===== config.mk =====
export PLATFORM = asap7
export DESIGN_NAME = fetch_ldst_mem_arbiter
export DESIGN_NICKNAME = d
export VERILOG_FILES = /design/src/rtl/fetch_ldst_mem_arbiter_pkg.sv /design/src/rtl/fetch_ldst_mem_arbiter_tag_queue.sv /design/src/rtl/fetch_ldst_mem_arbiter.sv
export SDC_FILE = /design/constraint.sdc
export NUM_CORES = 1
export LEC_CHECK = 0
export BUFFER_PORTS_ARGS = -buffer_cell BUFx2_ASAP7_75t_R
export CORE_MARGIN = 1.2
export CORE_UTILIZATION = 47
export CORNER = WC
export CTS_CLUSTER_SIZE = 20
export DETAILED_ROUTE_END_ITERATION = 12
export PLACE_DENSITY_LB_ADDON = 0.1
export SKIP_CTS_REPAIR_TIMING = 1
export SLEW_MARGIN = 20
export SYNTH_ARGS = -nofsm -noshare
export SYNTH_HDL_FRONTEND = slang
export SYNTH_SLANG_ARGS = --single-unit

===== constraint.sdc =====
# times in ps, capacitances in fF
create_clock -name iCLOCK -period 580 [get_ports iCLOCK]
set_input_delay 29 -clock iCLOCK [delete_from_list [all_inputs] [get_ports iCLOCK]]
set_output_delay 29 -clock iCLOCK [all_outputs]
set_load 1 [all_outputs]

===== src/rtl/fetch_ldst_mem_arbiter_pkg.sv =====
// Shared types for the fetch / load-store memory arbiter: tag layout and grant encoding.
package fetch_ldst_mem_arbiter_pkg;

  localparam logic L_TAG_FETCH = 1'b0;
  localparam logic L_TAG_LDST  = 1'b1;

  typedef struct packed {
    logic is_ldst;
    logic kill;
  } tag_t;

  typedef enum logic [1:0] {
    GNT_NONE  = 2'd0,
    GNT_FETCH = 2'd1,
    GNT_LDST  = 2'd2
  } grant_e;

  // A fetch-owned tag seen during a flush is marked dead; ldst tags pass through untouched.
  function automatic tag_t kill_if_fetch(input tag_t t, input logic kill_fetch);
    tag_t r;
    r = t;
    if (kill_fetch && (t.is_ldst == L_TAG_FETCH)) begin
      r.kill = 1'b1;
    end else begin
      r.kill = t.kill;
    end
    return r;
  endfunction

endpackage


===== src/rtl/fetch_ldst_mem_arbiter_tag_queue.sv =====
// In-order queue of outstanding request tags with same-cycle push/pop and a kill-all-fetch port.
module fetch_ldst_mem_arbiter_tag_queue
  import fetch_ldst_mem_arbiter_pkg::*;
#(
  parameter int P_OUTSTANDING = 4,
  parameter int P_DEPTH_N     = 2
) (
  input  logic clk_i,
  input  logic rst_ni,
  input  logic srst_i,
  input  logic push_i,
  input  tag_t push_tag_i,
  input  logic pop_i,
  input  logic kill_fetch_i,
  output tag_t head_o,
  output logic empty_o,
  output logic full_o
);

  localparam logic [P_DEPTH_N:0]   L_FULL    = (P_DEPTH_N+1)'(P_OUTSTANDING);
  localparam logic [P_DEPTH_N:0]   L_CNT_ONE = (P_DEPTH_N+1)'(1);
  localparam logic [P_DEPTH_N-1:0] L_PTR_ONE = P_DEPTH_N'(1);

  tag_t                 mem_q [P_OUTSTANDING];
  tag_t                 mem_d [P_OUTSTANDING];
  logic [P_DEPTH_N-1:0] wr_q, wr_d, rd_q, rd_d;
  logic [P_DEPTH_N:0]   cnt_q, cnt_d;

  // Kill is applied before the push write; a pushed tag during a flush is always ldst.
  always_comb begin
    for (int i = 0; i < P_OUTSTANDING; i++) begin
      mem_d[i] = kill_if_fetch(mem_q[i], kill_fetch_i);
    end
    wr_d  = wr_q;
    rd_d  = rd_q;
    cnt_d = cnt_q;
    if (push_i) begin
      mem_d[wr_q] = push_tag_i;
      wr_d        = wr_q + L_PTR_ONE;
    end else begin
      wr_d = wr_q;
    end
    if (pop_i) begin
      rd_d = rd_q + L_PTR_ONE;
    end else begin
      rd_d = rd_q;
    end
    case ({push_i, pop_i})
      2'b10:   cnt_d = cnt_q + L_CNT_ONE;
      2'b01:   cnt_d = cnt_q - L_CNT_ONE;
      default: cnt_d = cnt_q;
    endcase
  end

  // Queue state register.
  always_ff @(posedge clk_i or negedge rst_ni) begin
    if (!rst_ni) begin
      for (int i = 0; i < P_OUTSTANDING; i++) begin
        mem_q[i] <= '{is_ldst: 1'b0, kill: 1'b0};
      end
      wr_q  <= '0;
      rd_q  <= '0;
      cnt_q <= '0;
    end else if (srst_i) begin
      for (int i = 0; i < P_OUTSTANDING; i++) begin
        mem_q[i] <= '{is_ldst: 1'b0, kill: 1'b0};
      end
      wr_q  <= '0;
      rd_q  <= '0;
      cnt_q <= '0;
    end else begin
      for (int i = 0; i < P_OUTSTANDING; i++) begin
        mem_q[i] <= mem_d[i];
      end
      wr_q  <= wr_d;
      rd_q  <= rd_d;
      cnt_q <= cnt_d;
    end
  end

  // The head seen by the response path already reflects a flush arriving this cycle.
  assign head_o  = kill_if_fetch(mem_q[rd_q], kill_fetch_i);
  assign empty_o = (cnt_q == '0);
  assign full_o  = (cnt_q == L_FULL);

endmodule


===== src/rtl/fetch_ldst_mem_arbiter.sv =====
// Shares one memory request port between instruction fetch and load/store, routing
// in-order responses back to their owner and discarding flushed fetch responses.
module fetch_ldst_mem_arbiter
  import fetch_ldst_mem_arbiter_pkg::*;
#(
  parameter int P_OUTSTANDING = 4,
  parameter int P_DEPTH_N     = 2,
  parameter int P_STARVE      = 3
) (
  input  logic        iCLOCK,
  input  logic        inRESET,
  input  logic        iRESET_SYNC,
  input  logic        iFETCH_REQ,
  input  logic [31:0] iFETCH_ADDR,
  input  logic        iFETCH_FLUSH,
  output logic        oFETCH_LOCK,
  output logic        oFETCH_VALID,
  output logic [31:0] oFETCH_INST,
  input  logic        iLDST_REQ,
  input  logic        iLDST_RW,
  input  logic [3:0]  iLDST_MASK,
  input  logic [31:0] iLDST_ADDR,
  input  logic [31:0] iLDST_DATA,
  output logic        oLDST_LOCK,
  output logic        oLDST_VALID,
  output logic [31:0] oLDST_DATA,
  output logic        oMEM_REQ,
  input  logic        iMEM_LOCK,
  output logic        oMEM_RW,
  output logic [3:0]  oMEM_MASK,
  output logic [31:0] oMEM_ADDR,
  output logic [31:0] oMEM_DATA,
  input  logic        iMEM_VALID,
  input  logic [31:0] iMEM_DATA,
  output logic        oPROTOCOL_ERR
);

  localparam int              L_SW         = $clog2(P_STARVE + 1);
  localparam logic [L_SW-1:0] L_STARVE_MAX = L_SW'(P_STARVE);
  localparam logic [L_SW-1:0] L_STARVE_ONE = L_SW'(1);

  grant_e          gnt_s;
  tag_t            head_s, push_tag_s;
  logic            pop_s, push_s, space_s, full_s, empty_s, fetch_ok_s, force_s;
  logic [L_SW-1:0] starve_q, starve_d;
  logic            fetch_valid_q, fetch_valid_d, ldst_valid_q, ldst_valid_d;
  logic [31:0]     fetch_inst_q, fetch_inst_d, ldst_data_q, ldst_data_d;
  logic            err_q, err_d;

  assign pop_s      = iMEM_VALID && !empty_s;
  assign space_s    = !full_s || pop_s;
  assign fetch_ok_s = iFETCH_REQ && !iFETCH_FLUSH;
  assign force_s    = iFETCH_REQ && (starve_q == L_STARVE_MAX);

  // Grant selection: ldst first unless fetch has been starved long enough.
  always_comb begin
    gnt_s = GNT_NONE;
    if (!space_s || iMEM_LOCK) begin
      gnt_s = GNT_NONE;
    end else if (fetch_ok_s && force_s) begin
      gnt_s = GNT_FETCH;
    end else if (iLDST_REQ) begin
      gnt_s = GNT_LDST;
    end else if (fetch_ok_s) begin
      gnt_s = GNT_FETCH;
    end else begin
      gnt_s = GNT_NONE;
    end
  end

  // Starvation counter next state.
  always_comb begin
    starve_d = starve_q;
    if (!iFETCH_REQ || (gnt_s == GNT_FETCH)) begin
      starve_d = '0;
    end else if ((gnt_s == GNT_LDST) && (starve_q != L_STARVE_MAX)) begin
      starve_d = starve_q + L_STARVE_ONE;
    end else begin
      starve_d = starve_q;
    end
  end

  // Memory request mux.
  always_comb begin
    oMEM_REQ  = 1'b0;
    oMEM_RW   = 1'b0;
    oMEM_MASK = 4'h0;
    oMEM_ADDR = 32'h0;
    oMEM_DATA = 32'h0;
    case (gnt_s)
      GNT_FETCH: begin
        oMEM_REQ  = 1'b1;
        oMEM_MASK = 4'hF;
        oMEM_ADDR = iFETCH_ADDR;
      end
      GNT_LDST: begin
        oMEM_REQ  = 1'b1;
        oMEM_RW   = iLDST_RW;
        oMEM_MASK = iLDST_MASK;
        oMEM_ADDR = iLDST_ADDR;
        oMEM_DATA = iLDST_DATA;
      end
      default: begin
        oMEM_REQ = 1'b0;
      end
    endcase
  end

  assign oFETCH_LOCK = (gnt_s != GNT_FETCH);
  assign oLDST_LOCK  = (gnt_s != GNT_LDST);
  assign push_s      = (gnt_s != GNT_NONE);
  assign push_tag_s  = '{is_ldst: ((gnt_s == GNT_LDST) ? L_TAG_LDST : L_TAG_FETCH), kill: 1'b0};

  fetch_ldst_mem_arbiter_tag_queue #(
    .P_OUTSTANDING(P_OUTSTANDING),
    .P_DEPTH_N    (P_DEPTH_N)
  ) u_tag_queue (
    .clk_i       (iCLOCK),
    .rst_ni      (inRESET),
    .srst_i      (iRESET_SYNC),
    .push_i      (push_s),
    .push_tag_i  (push_tag_s),
    .pop_i       (pop_s),
    .kill_fetch_i(iFETCH_FLUSH),
    .head_o      (head_s),
    .empty_o     (empty_s),
    .full_o      (full_s)
  );

  // Response routing by head tag; data registers hold their last value between responses.
  always_comb begin
    fetch_valid_d = pop_s && !head_s.kill && (head_s.is_ldst == L_TAG_FETCH);
    ldst_valid_d  = pop_s && !head_s.kill && (head_s.is_ldst == L_TAG_LDST);
    fetch_inst_d  = fetch_valid_d ? iMEM_DATA : fetch_inst_q;
    ldst_data_d   = ldst_valid_d ? iMEM_DATA : ldst_data_q;
    err_d         = err_q || (iMEM_VALID && empty_s);
  end

  // Arbiter state and response registers.
  always_ff @(posedge iCLOCK or negedge inRESET) begin
    if (!inRESET) begin
      starve_q      <= '0;
      fetch_valid_q <= 1'b0;
      ldst_valid_q  <= 1'b0;
      fetch_inst_q  <= 32'h0;
      ldst_data_q   <= 32'h0;
      err_q         <= 1'b0;
    end else if (iRESET_SYNC) begin
      starve_q      <= '0;
      fetch_valid_q <= 1'b0;
      ldst_valid_q  <= 1'b0;
      fetch_inst_q  <= 32'h0;
      ldst_data_q   <= 32'h0;
      err_q         <= 1'b0;
    end else begin
      starve_q      <= starve_d;
      fetch_valid_q <= fetch_valid_d;
      ldst_valid_q  <= ldst_valid_d;
      fetch_inst_q  <= fetch_inst_d;
      ldst_data_q   <= ldst_data_d;
      err_q         <= err_d;
    end
  end

  assign oFETCH_VALID  = fetch_valid_q;
  assign oFETCH_INST   = fetch_inst_q;
  assign oLDST_VALID   = ldst_valid_q;
  assign oLDST_DATA    = ldst_data_q;
  assign oPROTOCOL_ERR = err_q;

endmodule


Word-level counts from Yosys, hierarchy flattened
Index checks and enable logic that the tools add are counted.
{"block": "word_totals", "rom_bits": 0, "reg_bits": 84, "word_cells": 114, "latch_bits": 0, "output_inout_bits": 139, "input_bits": 141, "mem_count": 0, "ram_bits": 0}
{"block": "op_classes", "n_shift": 0, "addsub": 5, "multipliers": 0, "order_cmp": 3, "div": 0, "muxes": 39, "eq_ne": 9, "n_bitwise": 7, "reduce_logical": 34}
{"op": "$mux 32", "n": 5}
{"op": "$pmux 32 s2", "n": 1}
{"op": "$mux 2", "n": 13}
{"op": "$mux 8", "n": 2}
{"op": "$logic_and 1x1->1", "n": 15}
{"op": "$mux 1", "n": 12}
{"op": "$reduce_bool 2->1", "n": 5}
{"op": "$bwmux 8", "n": 1}
{"op": "$pmux 4 s2", "n": 1}
{"op": "$add 2x1->2 const B", "n": 3}
{"op": "$eq 2x2->1 const B", "n": 3}
{"op": "$ge 3x3->1 const B", "n": 2}
{"op": "$logic_not 1->1", "n": 6}
{"op": "$not 2->3", "n": 2}
{"op": "$pmux 3 s2", "n": 1}
{"op": "$reduce_bool 3->1", "n": 2}
{"op": "$not 1->1", "n": 5}
{"op": "$bmux 2 s2", "n": 1}
{"op": "$demux 2 s2", "n": 1}
{"op": "$eq 2x1->1 const B", "n": 2}
{"op": "$logic_or 1x1->1", "n": 4}
{"op": "$ne 2x2->1 const B", "n": 2}
{"op": "$add 3x1->3 const B", "n": 1}
{"op": "$eq 3x3->1 const B", "n": 1}
{"op": "6 further kinds", "n": 6}

Longest topological paths before layout
Gate-level depths: netlist of run 1.
{"block": "depth", "word_depth": 12, "depth_mapped": 8, "depth_no_buf": 6}

By module
Synthesis of run 1 repeated with hierarchy kept, for this count alone.
{"block": "hier_totals", "hier_cells": 469, "hier_area_um2": 68.176}
{"module": "fetch_ldst_mem_arbiter", "area_per_inst_um2": 53.873, "seq_area_each_um2": 26.157, "instances": 1, "cells_each": 364}
{"module": "fetch_ldst_mem_arbiter_tag_queue", "area_per_inst_um2": 14.303, "seq_area_each_um2": 5.686, "instances": 1, "cells_each": 105}

Worst setup path before layout of run 1
No wires, ideal clock.
{"block": "synth_path", "kind": "register to output", "start": "register u_tag_queue.cnt_q[1]", "end": "output port oMEM_DATA[21]", "n_path_buf": 3, "t_required_ps": 551.0, "t_arrival_ps": 415.5, "stages_incl_launch_ff": 8, "setup_slack_ps": 135.5, "cell_sequence": "DFFASRHQNx1 > AND2x2 > AOI21x1 > AND3x1 > BUFx3 > BUFx2 > BUFx2 > AND2x2"}
{"block": "synth_between", "elab_chain_len": 9, "word_cells_on_any_way": 11, "classes_between": "eq/ne (2); mux (2); reduce/logical (7)"}
{"item": "start: declaration", "line_no": "fetch_ldst_mem_arbiter_tag_queue.sv:27", "rtl": "logic [P_DEPTH_N:0] cnt_q, cnt_d;"}
{"item": "start signal: assignment", "line_no": "fetch_ldst_mem_arbiter_tag_queue.sv:77", "rtl": "cnt_q <= cnt_d;"}
{"item": "$logic_not 3->1", "line_no": "fetch_ldst_mem_arbiter_tag_queue.sv:83", "rtl": "assign empty_o = (cnt_q == '0);"}
{"item": "$logic_not 1->1", "line_no": "fetch_ldst_mem_arbiter.sv:50", "rtl": "assign pop_s = iMEM_VALID && !empty_s;"}
{"item": "$logic_and 1x1->1", "line_no": "fetch_ldst_mem_arbiter.sv:50"}
{"item": "$logic_or 1x1->1 *", "line_no": "fetch_ldst_mem_arbiter.sv:51", "rtl": "assign space_s = !full_s || pop_s;"}
{"item": "$logic_not 1->1 *", "line_no": "fetch_ldst_mem_arbiter.sv:58", "rtl": "if (!space_s || iMEM_LOCK) begin"}
{"item": "$logic_or 1x1->1 *", "line_no": "fetch_ldst_mem_arbiter.sv:58"}
{"item": "$mux 2 *", "line_no": "fetch_ldst_mem_arbiter.sv:58"}
{"item": "$eq 2x2->1 *", "line_no": "fetch_ldst_mem_arbiter.sv:90", "rtl": "case (gnt_s)"}
{"item": "$mux 32 *", "line_no": "fetch_ldst_mem_arbiter.sv:90"}
{"item": "end: declaration", "line_no": "fetch_ldst_mem_arbiter.sv:32", "rtl": "output logic [31:0] oMEM_DATA,"}
Every way passes the cells marked *; elsewhere a longest branch is shown, timed or not.

Worst setup path in the final report of run 1
{"block": "layout_path", "start": "register u_tag_queue.cnt_q[0]", "end": "output port oMEM_DATA[1]"}
Same word-level chain as after synthesis.

==> results of run 1 <==
==> layer usage <==
layer | part of all wire [%] | wire length [um] | up-vias
M7 | 0 | 0 | -
M5 | 5.7 | 106 | 0
M3 | 46 | 857 | 538
M6 | 0 | 0 | 0
M1 | - | - | 2174
M4 | 17 | 311 | 129
M2 | 31 | 572 | 3001
==> final cells by class <==
class                           instances  area, sq um  area share, %
Clock inverter                          5        0.729          0.752
Tap cell                               84         2.45           2.53
Sequential cell                        84         31.8           32.9
Inverter                               85         3.75           3.87
Clock buffer                           11         1.30           1.34
Tie cell                               84         3.67           3.79
Timing Repair Buffer                  364         27.2           28.0
Multi-Input combinational cell        218         26.0           26.8
==> worst max-delay path: cells and delay by family, from the launching register on <==
family | cells | cell delay [ps]
buffers and inverters | 2 | 95
AOI/OAI and AO/OA | 1 | 40
DFF | 1 | 115
and+or+nand+nor | 3 | 176
==> flip-flops by register name (all words and copies together) (netlist names) <==
signal             flops
oFETCH_INST           32
oFETCH_VALID           1
oLDST_DATA            32
oLDST_VALID            1
oPROTOCOL_ERR          1
starve_q               2
u_tag_queue.cnt_q      3
u_tag_queue.mem_q      8
u_tag_queue.rd_q       2
u_tag_queue.wr_q       2
==> through the flow <==
step	power, mW	instances	hold WS (ps)
CTS	0.265	856	-41.0
global route	0.285	935	4.73
global placement	0.180	840	69.0
detailed placement	0.181	840	68.6
floorplan	0.151	503	0.752
finish	0.274	935	6.31
==> Yosys cell counts, types with 4 or more instances <==
master / n / share of area, %
DFFASRHQNx1: 84 / 49
INVx1: 84 / 5.7
AND3x1: 4 / 0.54
BUFx2: 16 / 1.8
OA21x2: 12 / 1.9
NAND2x1: 13 / 1.8
AND2x2: 43 / 5.8
AOI21x1: 5 / 0.90
AO21x1: 9 / 1.2
BUFx6f: 7 / 1.6
BUFx3: 7 / 0.95
OA211x2: 6 / 1.1
AO22x1: 36 / 7.3
XNOR2x2: 4 / 0.99
NOR2x1: 6 / 0.81
AO22x2: 60 / 14
OR3x1: 6 / 0.81
==> logic make-up (layout without fill, tap and decap cells) <==
| group | count (synthesis) | count (layout) | synth area share [%] |
|---|---|---|---|
| flops | 84 | 84 | 49.3 |
| xor+xnor | 5 | 5 | 1.24 |
| compound gates | 133 | 133 | 27.2 |
| buf+inv | 117 | 465 | 10.5 |
| simple gates | 80 | 80 | 11.8 |
| other cells | 1 | 84 | 0.0677 |
==> final timing paths <==
check / cells past startpoint / slack (ps) / to / start
setup / recovery: 6 / 26 / oMEM_DATA[1] / u_tag_queue.cnt_q[0]
hold / removal: 4 / 6 / u_tag_queue.cnt_q[2] / iMEM_VALID
setup reg to reg: 5 / 74 / oFETCH_INST[1] / u_tag_queue.rd_q[1]
hold reg to reg: 1 / 97 / u_tag_queue.mem_q[4] / u_tag_queue.mem_q[4]
max in group asynchronous: 8 / 363 / oLDST_DATA[11] / inRESET
min in group asynchronous: 5 / 12 / oLDST_DATA[7] / inRESET
==> power groups by stage <==
stage / clock, mW / combinational [mW] / sequential (mW)
2_1_floorplan: 0 / 0.0532 / 0.0976
3_3_place_gp: 0 / 0.0821 / 0.0983
3_5_place_dp: 0 / 0.0830 / 0.0983
4_1_cts: 0.0865 / 0.0833 / 0.0957
5_1_grt: 0.0913 / 0.0973 / 0.0959
6_report: 0.0861 / 0.0921 / 0.0954
==> impl_metrics.py, run 1 <==
metrics = {
    "outcome": {
        "status": "complete, no violations",
    },
    "cts": {
        "cts_tree": "built",
        "clockBufferDepth": 2,
        "cts_inserted_buffers": 9,
        "clk_pin_slew_worst_paths_ps": 41,
        "cts-root-buf": "BUFx4",
        "htreeDepth": 3,
        "clock_sinks": 84,
        "clk_latency_ps": 94,
    },
    "hold_path": {
        "hold_path_class": "in2reg",
    },
    "power_and_ir_drop": {
        "power_switching_share_pct": 35.2,
        "power.density_mw_per_mm2": 2820,
        "pwr-share-comb_pct": 33.6,
        "p_leak_nw": 1130,
        "power_frac_seq_pct": 34.9,
        "p_sw_uw": 96.2,
        "ir_worst_vdd_v": 0.00142,
        "clkPwrFrac_pct": 31.5,
        "internal-power_uw": 176,
    },
    "die": {
        "fp.dieW_um": 14.1,
        "initial_core_util_pct": 48.9,
        "dieArea_sq_um": 200,
        "die_h_um": 14.1,
        "core_area_sq_um": 132,
        "rows": 42,
        "pin_count": 280,
    },
    "flow_run": {
        "cap_violations": 0,
    },
    "place": {
        "gp_routability_congestion": 0.572,
        "io_buffers": 279,
        "pre_cts_ws_ps": 76.1,
        "hpwl_um": 1420,
        "placed_cell_area_sq_um": 88.7,
    },
    "setup_path": {
        "endpoint_kind": "output port",
        "required_ps": 551,
        "worstSetupPathType": "reg2out",
        "path_cells": "AND2x2 > AOI21x1 > AND3x2 > BUFx4f > AND2x2 > BUFx2",
        "crit_fanout": 30,
        "crit_arrival_ps": 525,
        "startpoint_type": "flip-flop",
        "cp_slowest_cell": "DFFASRHQNx1",
        "path_common_cell": "AND2x2",
        "cp_slowest_stage_delay_ps": 115,
    },
    "synthesis": {
        "synth_cell_type_count": 31,
        "syn_area_sq_um": 64.6,
        "synth-async-reset-ratio_pct": 100,
        "synth_seq_cells": 84,
        "seq_area_frac_synth_pct": 49.3,
        "syn_inst": 420,
        "synthFlopType": "DFFASRHQNx1",
        "avgSynthCellArea_sq_um": 0.154,
        "yosysWarnings": 1,
    },
    "timing": {
        "finalHoldViolations": 0,
        "fin_setup_tns_ps": 0,
        "drv_slew": 0,
        "worst_slew_pin_slew_ps": 178,
        "rsz0062_at_grt": "no",
        "setup_viol": 0,
        "fmax_mhz": 1810,
        "slew_headroom_pct": 44.4,
        "min_period_over_period_pct": 95.5,
        "finClkSkew_ps": 6.73,
        "setup_ws_ps": 26.3,
        "period_minus_slack_ps": 554,
    },
    "layout": {
        "final_area_sq_um": 96.9,
        "drive_above_1_share_pct": 60.2,
        "nets": 987,
        "area_growth_syn_to_layout_pct": 49.9,
        "final_common_cell": "BUFx2",
        "mostFrequentLayoutCells": "BUFx2 (356), INVx1 (84), DFFASRHQNx1 (84), TIEHIx1 (84), AO22x2 (60)",
        "fillerInstances": 656,
        "num_antenna_cells": 0,
        "post-route-util_pct": 73.3,
    },
    "route": {
        "drt-total-wl_um": 1850,
        "drtIter0Drc": 71,
        "first_pass_iters": 4,
        "drc_errors": 0,
        "num_vias": 5842,
        "via_per_inst": 6.25,
        "routedWlPerCell_um": 1.97,
        "ant_nets": 0,
    },
    "grt": {
        "m4_usage_pct": 8.28,
        "grt-busiest-layer": "M2",
        "m2_usage_pct": 20.2,
        "use_m3_pct": 20.2,
        "grt_pass1_wl_um": 2690,
        "grt_max_degree": 50,
        "gr-total-overflow": 0,
        "grt_pass1_vias": 5331,
        "grt_usage_pct": 10.6,
    },
}
(Power assumes the default switching activity.)
==> run 2: changes to the inputs <==
--- a/config.mk
+++ b/config.mk
@@ -6,8 +6,10 @@
 export NUM_CORES = 1
 export LEC_CHECK = 0
 export BUFFER_PORTS_ARGS = -buffer_cell BUFx2_ASAP7_75t_R
+export CELL_PAD_IN_SITES_DETAIL_PLACEMENT = 0
+export CELL_PAD_IN_SITES_GLOBAL_PLACEMENT = 1
 export CORE_MARGIN = 1.2
-export CORE_UTILIZATION = 47
+export CORE_UTILIZATION = 35
 export CORNER = WC
 export CTS_CLUSTER_SIZE = 20
 export DETAILED_ROUTE_END_ITERATION = 12
==> run 2 against run 1 <==
  * Non-clock buffer count rose by 2
  * Register-to-register slack lost 10 ps
  * Global-route usage down 2.2 points
  * Worst hold slack worse by 0.083 ps
  * Routed wire length grew 0.92%
  * Sequential share of layout area is 0.064 points higher
  * Critical path type unchanged
  * Highest routed layer unchanged
==> impl_metrics.py, run 2 (same netlist as run 1, synthesis figures left out) <==
metrics = {
    "die": {
        "core_area_sq_um": 179,
        "fp.dieW_um": 16.0,
        "pin_count": 280,
        "die_h_um": 16.0,
        "dieArea_sq_um": 256,
        "rows": 49,
        "initial_core_util_pct": 36.2,
    },
    "layout": {
        "num_antenna_cells": 0,
        "area_growth_syn_to_layout_pct": 49.6,
        "final_common_cell": "BUFx2",
        "fillerInstances": 972,
        "drive_above_1_share_pct": 60.1,
        "mostFrequentLayoutCells": "BUFx2 (360), INVx1 (84), DFFASRHQNx1 (84), TIEHIx1 (84), AO22x2 (60)",
        "nets": 989,
        "post-route-util_pct": 54.1,
    },
    "place": {
        "hpwl_um": 1480,
        "io_buffers": 279,
        "pre_cts_ws_ps": 90.1,
        "gp_routability_congestion": 0.565,
    },
    "power_and_ir_drop": {
        "ir_worst_vdd_v": 0.000972,
        "p_leak_nw": 1120,
        "power.density_mw_per_mm2": 2790,
    },
    "timing": {
        "period_minus_slack_ps": 554,
        "finClkSkew_ps": 7.14,
        "setup_viol": 0,
        "drv_slew": 0,
        "finalHoldViolations": 0,
        "setup_ws_ps": 26.1,
        "fmax_mhz": 1810,
        "worst_slew_pin_slew_ps": 230,
        "slew_headroom_pct": 28.2,
        "min_period_over_period_pct": 95.5,
        "rsz0062_at_grt": "no",
    },
    "route": {
        "drtIter0Drc": 72,
        "ant_nets": 0,
        "drt-total-wl_um": 1860,
        "routedWlPerCell_um": 1.96,
        "num_vias": 5802,
        "drc_errors": 0,
        "via_per_inst": 6.10,
        "first_pass_iters": 4,
    },
    "setup_path": {
        "r2r_slack_ps": 63,
        "crit_fanout": 38,
        "endpoint_kind": "output port",
        "cp_slowest_stage_delay_ps": 119,
        "startpoint_type": "flip-flop",
        "path_cells": "AND2x2 > AOI21x1 > AND3x1 > BUFx5 > AO22x1 > BUFx2",
        "crit_arrival_ps": 525,
        "worstSetupPathType": "reg2out",
        "cp_slowest_cell": "DFFASRHQNx1",
        "required_ps": 551,
    },
    "grt": {
        "grt_max_degree": 53,
        "grt_pass1_wl_um": 2810,
        "grt_pass1_vias": 5333,
        "gr-total-overflow": 0,
        "grt_usage_pct": 8.43,
    },
    "hold_path": {
        "hold_path_class": "in2reg",
    },
    "outcome": {
        "status": "complete, no violations",
    },
    "cts": {
        "htreeDepth": 3,
        "clk_latency_ps": 95,
        "clock_sinks": 84,
        "cts_tree": "built",
        "clk_pin_slew_worst_paths_ps": 43,
        "cts_inserted_buffers": 9,
        "clockBufferDepth": 2,
        "cts-root-buf": "BUFx4",
    },
    "flow_run": {
        "cap_violations": 0,
    },
}
==> run 2: changes by cell type in the layout (fill, tap and decap cells not counted), moves of 2 or more <==
cell	previous run	this run
INVx4	0	2
BUFx2	356	360
BUFx12f	2	0
INVx6	0	2
INVx5	3	1
==> run 2: stage by stage <==
| stage | hold slack [ps] | cell area, sq um | std cells | setup TNS [ps] | power (mW) |
|---|---|---|---|---|---|
| 2_1_floorplan | 0.752 | 68.3 | 503 | 0 | 0.151 |
| 3_3_place_gp | 60.9 | 89.2 | 856 | 0 | 0.181 |
| 3_5_place_dp | 60.3 | 89.2 | 856 | 0 | 0.182 |
| 4_1_cts | -55.2 | 90.9 | 872 | -1081 | 0.262 |
| 5_1_grt | 5.29 | 96.7 | 951 | 0 | 0.281 |
| 6_report | 6.23 | 96.7 | 951 | 0 | 0.270 |
==> run 2: path summary, 6_finish.rpt <==
check / startpoint / to / cells past startpoint
max: u_tag_queue.cnt_q[1] / oMEM_ADDR[29] / 6
min: iMEM_VALID / u_tag_queue.cnt_q[2] / 4
max reg2reg: u_tag_queue.cnt_q[1] / oFETCH_INST[21] / 7
min reg2reg: u_tag_queue.mem_q[4] / u_tag_queue.mem_q[4] / 1
max in group asynchronous: inRESET / u_tag_queue.mem_q[1] / 4
min in group asynchronous: inRESET / oLDST_DATA[21] / 4
==> run 2: worst max-delay path: cells and delay by family, from the launching register on <==
kind / cells / cell delay [ps]
compound gates: 2 / 92
buf+inv: 2 / 100
flops: 1 / 119
simple gates: 2 / 113
==> run 2: area by class of cell <==
cell class | count | area (sq um) | area share (%)
tie cells | 84 | 3.67 | 3.80
flip-flops and latches | 84 | 31.8 | 32.9
repair buffers | 366 | 26.9 | 27.9
well taps | 98 | 2.86 | 2.95
inverters | 85 | 3.75 | 3.87
clock buffers | 10 | 1.09 | 1.13
clock inverters | 6 | 0.583 | 0.603
multi-input cells | 218 | 26.0 | 26.9
==> run 2: routing by layer <==
layer	vias up	part of all wire, %	routed length (um)	GRT usage, %
M2	3014	33	623	16.4
M3	432	47	868	16.2
M7	-	0	0	0
M4	179	11	205	4.55
M1	2177	-	-	-
M5	0	8.9	166	4.42
M6	0	0	0	0
==> run 2: power breakdown <==
group	internal, mW	total (mW)	switching, mW	leakage (nW)
clock	0.0314	0.0816	0.0501	28.1
sequential	0.0907	0.0957	0.00488	155
combinational	0.0494	0.0924	0.0421	941
==> run 3: changes to the inputs <==
--- a/config.mk
+++ b/config.mk
@@ -5,14 +5,14 @@
 export SDC_FILE = /design/constraint.sdc
 export NUM_CORES = 1
 export LEC_CHECK = 0
-export BUFFER_PORTS_ARGS = -buffer_cell BUFx2_ASAP7_75t_R
 export CELL_PAD_IN_SITES_DETAIL_PLACEMENT = 0
 export CELL_PAD_IN_SITES_GLOBAL_PLACEMENT = 1
 export CORE_MARGIN = 1.2
-export CORE_UTILIZATION = 35
+export CORE_UTILIZATION = 48
 export CORNER = WC
 export CTS_CLUSTER_SIZE = 20
 export DETAILED_ROUTE_END_ITERATION = 12
+export DONT_BUFFER_PORTS = 1
 export PLACE_DENSITY_LB_ADDON = 0.1
 export SKIP_CTS_REPAIR_TIMING = 1
 export SLEW_MARGIN = 20
==> run 3 against run 2 <==
  * The run now ends with hold timing unresolved
  * Largest cell class unchanged
  * Clock power shrank 4.0%
  * Design area shrank 19%
  * Power decreased by 10%
  * Sequential power grew 0.7%
  * Largest power group unchanged
==> impl_metrics.py, run 3 (same netlist as run 1, synthesis figures left out) <==
metrics = {
    "power_and_ir_drop": {
        "power.density_mw_per_mm2": 3100,
        "ir_worst_vdd_v": 0.00123,
        "p_leak_nw": 789,
    },
    "place": {
        "hpwl_um": 1220,
        "io_buffers": 0,
        "gp_routability_congestion": 0.587,
        "placed_cell_area_sq_um": 68.0,
    },
    "hold_path": {
        "hold_path_class": "in2reg",
        "holdCritStartpoint": "iMEM_DATA[2]",
        "min_path_cells": 1,
        "min_delay_worst_endpoint": "oLDST_DATA[2]",
    },
    "layout": {
        "drive_above_1_share_pct": 44.2,
        "mostFrequentLayoutCells": "BUFx2 (116), INVx1 (84), DFFASRHQNx1 (84), TIEHIx1 (84), AO22x2 (60)",
        "final_area_sq_um": 78.4,
        "nets": 743,
        "num_antenna_cells": 0,
        "fillerInstances": 674,
        "area_growth_syn_to_layout_pct": 21.2,
        "post-route-util_pct": 59.8,
        "final_common_cell": "BUFx2",
    },
    "cts": {
        "clk_latency_ps": 94,
        "cts_inserted_buffers": 9,
        "clk_pin_slew_worst_paths_ps": 40,
        "htreeDepth": 3,
        "cts-root-buf": "BUFx4",
        "clockBufferDepth": 2,
        "cts_tree": "built",
        "clock_sinks": 84,
    },
    "setup_path": {
        "endpoint_kind": "output port",
        "cp_slowest_stage_delay_ps": 131,
        "path_cells": "AND2x2 > AOI21x1 > AND3x2 > BUFx4f > AO22x1",
        "required_ps": 551,
        "ff2ff_path_depth": 6,
        "cp_top_family": "simple AND/OR/NAND/NOR gates",
        "rr_startpoint": "u_tag_queue.rd_q[1]",
        "r2r_slack_ps": 32,
        "cp.buffers_inverters": 1,
        "startpoint_type": "flip-flop",
        "crit_fanout": 36,
        "worstSetupPathType": "reg2out",
        "crit_arrival_ps": 531,
        "cp_slowest_cell": "DFFASRHQNx1",
        "timing.rr.end": "oLDST_DATA[24]",
    },
    "timing": {
        "finalHoldViolations": 29,
        "min_period_over_period_pct": 96.5,
        "setup_viol": 0,
        "finClkSkew_ps": 7.56,
        "rsz0062_at_grt": "no",
        "fmax_mhz": 1790,
        "drv_slew": 0,
        "slew_headroom_pct": 34.1,
        "worst_hold_slack_ps": -62.4,
        "period_minus_slack_ps": 560,
        "worst_slew_pin_slew_ps": 211,
    },
    "route": {
        "drc_errors": 0,
        "ant_nets": 0,
        "routedWlPerCell_um": 2.43,
        "dr_wl_m4_um": 281,
        "drt-m2-wl_um": 536,
        "dr_wl_m3_um": 716,
        "via_per_inst": 7.02,
        "drtIter0Drc": 80,
        "drt-total-wl_um": 1680,
        "first_pass_iters": 3,
        "num_vias": 4850,
    },
    "die": {
        "die_h_um": 14.0,
        "pin_count": 280,
        "dieArea_sq_um": 196,
        "fp.dieW_um": 14.0,
        "core_area_sq_um": 131,
        "initial_core_util_pct": 49.3,
        "rows": 42,
    },
    "grt": {
        "grt_usage_pct": 9.59,
        "grt_max_degree": 85,
        "grt_pass1_vias": 4053,
        "gr-total-overflow": 0,
        "grt_pass1_wl_um": 2340,
    },
    "outcome": {
        "violations": "hold timing",
        "status": "finished, violations left",
    },
    "flow_run": {
        "cap_violations": 0,
    },
}
## run 3: final cells by class
class	count	area (sq um)	share of cell area, %
Timing Repair Buffer	120	9.05	11.6
Clock buffer	11	1.17	1.49
Clock inverter	5	0.437	0.558
Multi-Input combinational cell	218	26.0	33.2
Tap cell	84	2.45	3.13
Sequential cell	84	31.8	40.6
Inverter	85	3.75	4.78
Tie cell	84	3.67	4.69
## run 3: per-stage QoR
| step | hold slack (ps) | setup TNS (ps) | cells | setup WS (ps) | power (mW) |
|---|---|---|---|---|---|
| floorplan | 0.752 | 0 | 503 | 136 | 0.151 |
| global placement | 3.04 | 0 | 559 | 73.3 | 0.152 |
| detailed placement | 2.98 | 0 | 559 | 68.1 | 0.153 |
| CTS | -104 | -1898 | 575 | -41.1 | 0.229 |
| global route | -69.9 | 0 | 691 | 3.93 | 0.252 |
| finish | -62.4 | 0 | 691 | 20.3 | 0.243 |
## run 3: routing by layer
metal  track usage, %  part of all wire, %  vias up
M7                  0                    0        -
M6                  0                    0        0
M5               5.27                  8.5        4
M4               7.71                   17      139
M3               16.7                   43      488
M2               18.4                   32     2533
M1                  -                    -     1686
## run 3: how the worst max path moves through the flow
stage	startpoint	slack (ps)	endpoint	cells past startpoint
5_1_grt	u_tag_queue.cnt_q[1]	4	oMEM_ADDR[25]	5
4_1_cts	u_tag_queue.cnt_q[1]	-41	oMEM_ADDR[14]	5
3_5_place_dp	u_tag_queue.rd_q[1]	68	oLDST_DATA[20]	5
2_1_floorplan	u_tag_queue.cnt_q[1]	136	oMEM_DATA[21]	7
6_report	u_tag_queue.cnt_q[1]	20	oMEM_ADDR[14]	5
3_3_place_gp	u_tag_queue.cnt_q[1]	73	oMEM_ADDR[14]	5
## run 3: power breakdown
group | internal, mW | total [mW] | switching, mW
clock | 0.0313 | 0.0783 | 0.0469
combinational | 0.0314 | 0.0679 | 0.0359
sequential | 0.0908 | 0.0964 | 0.00544
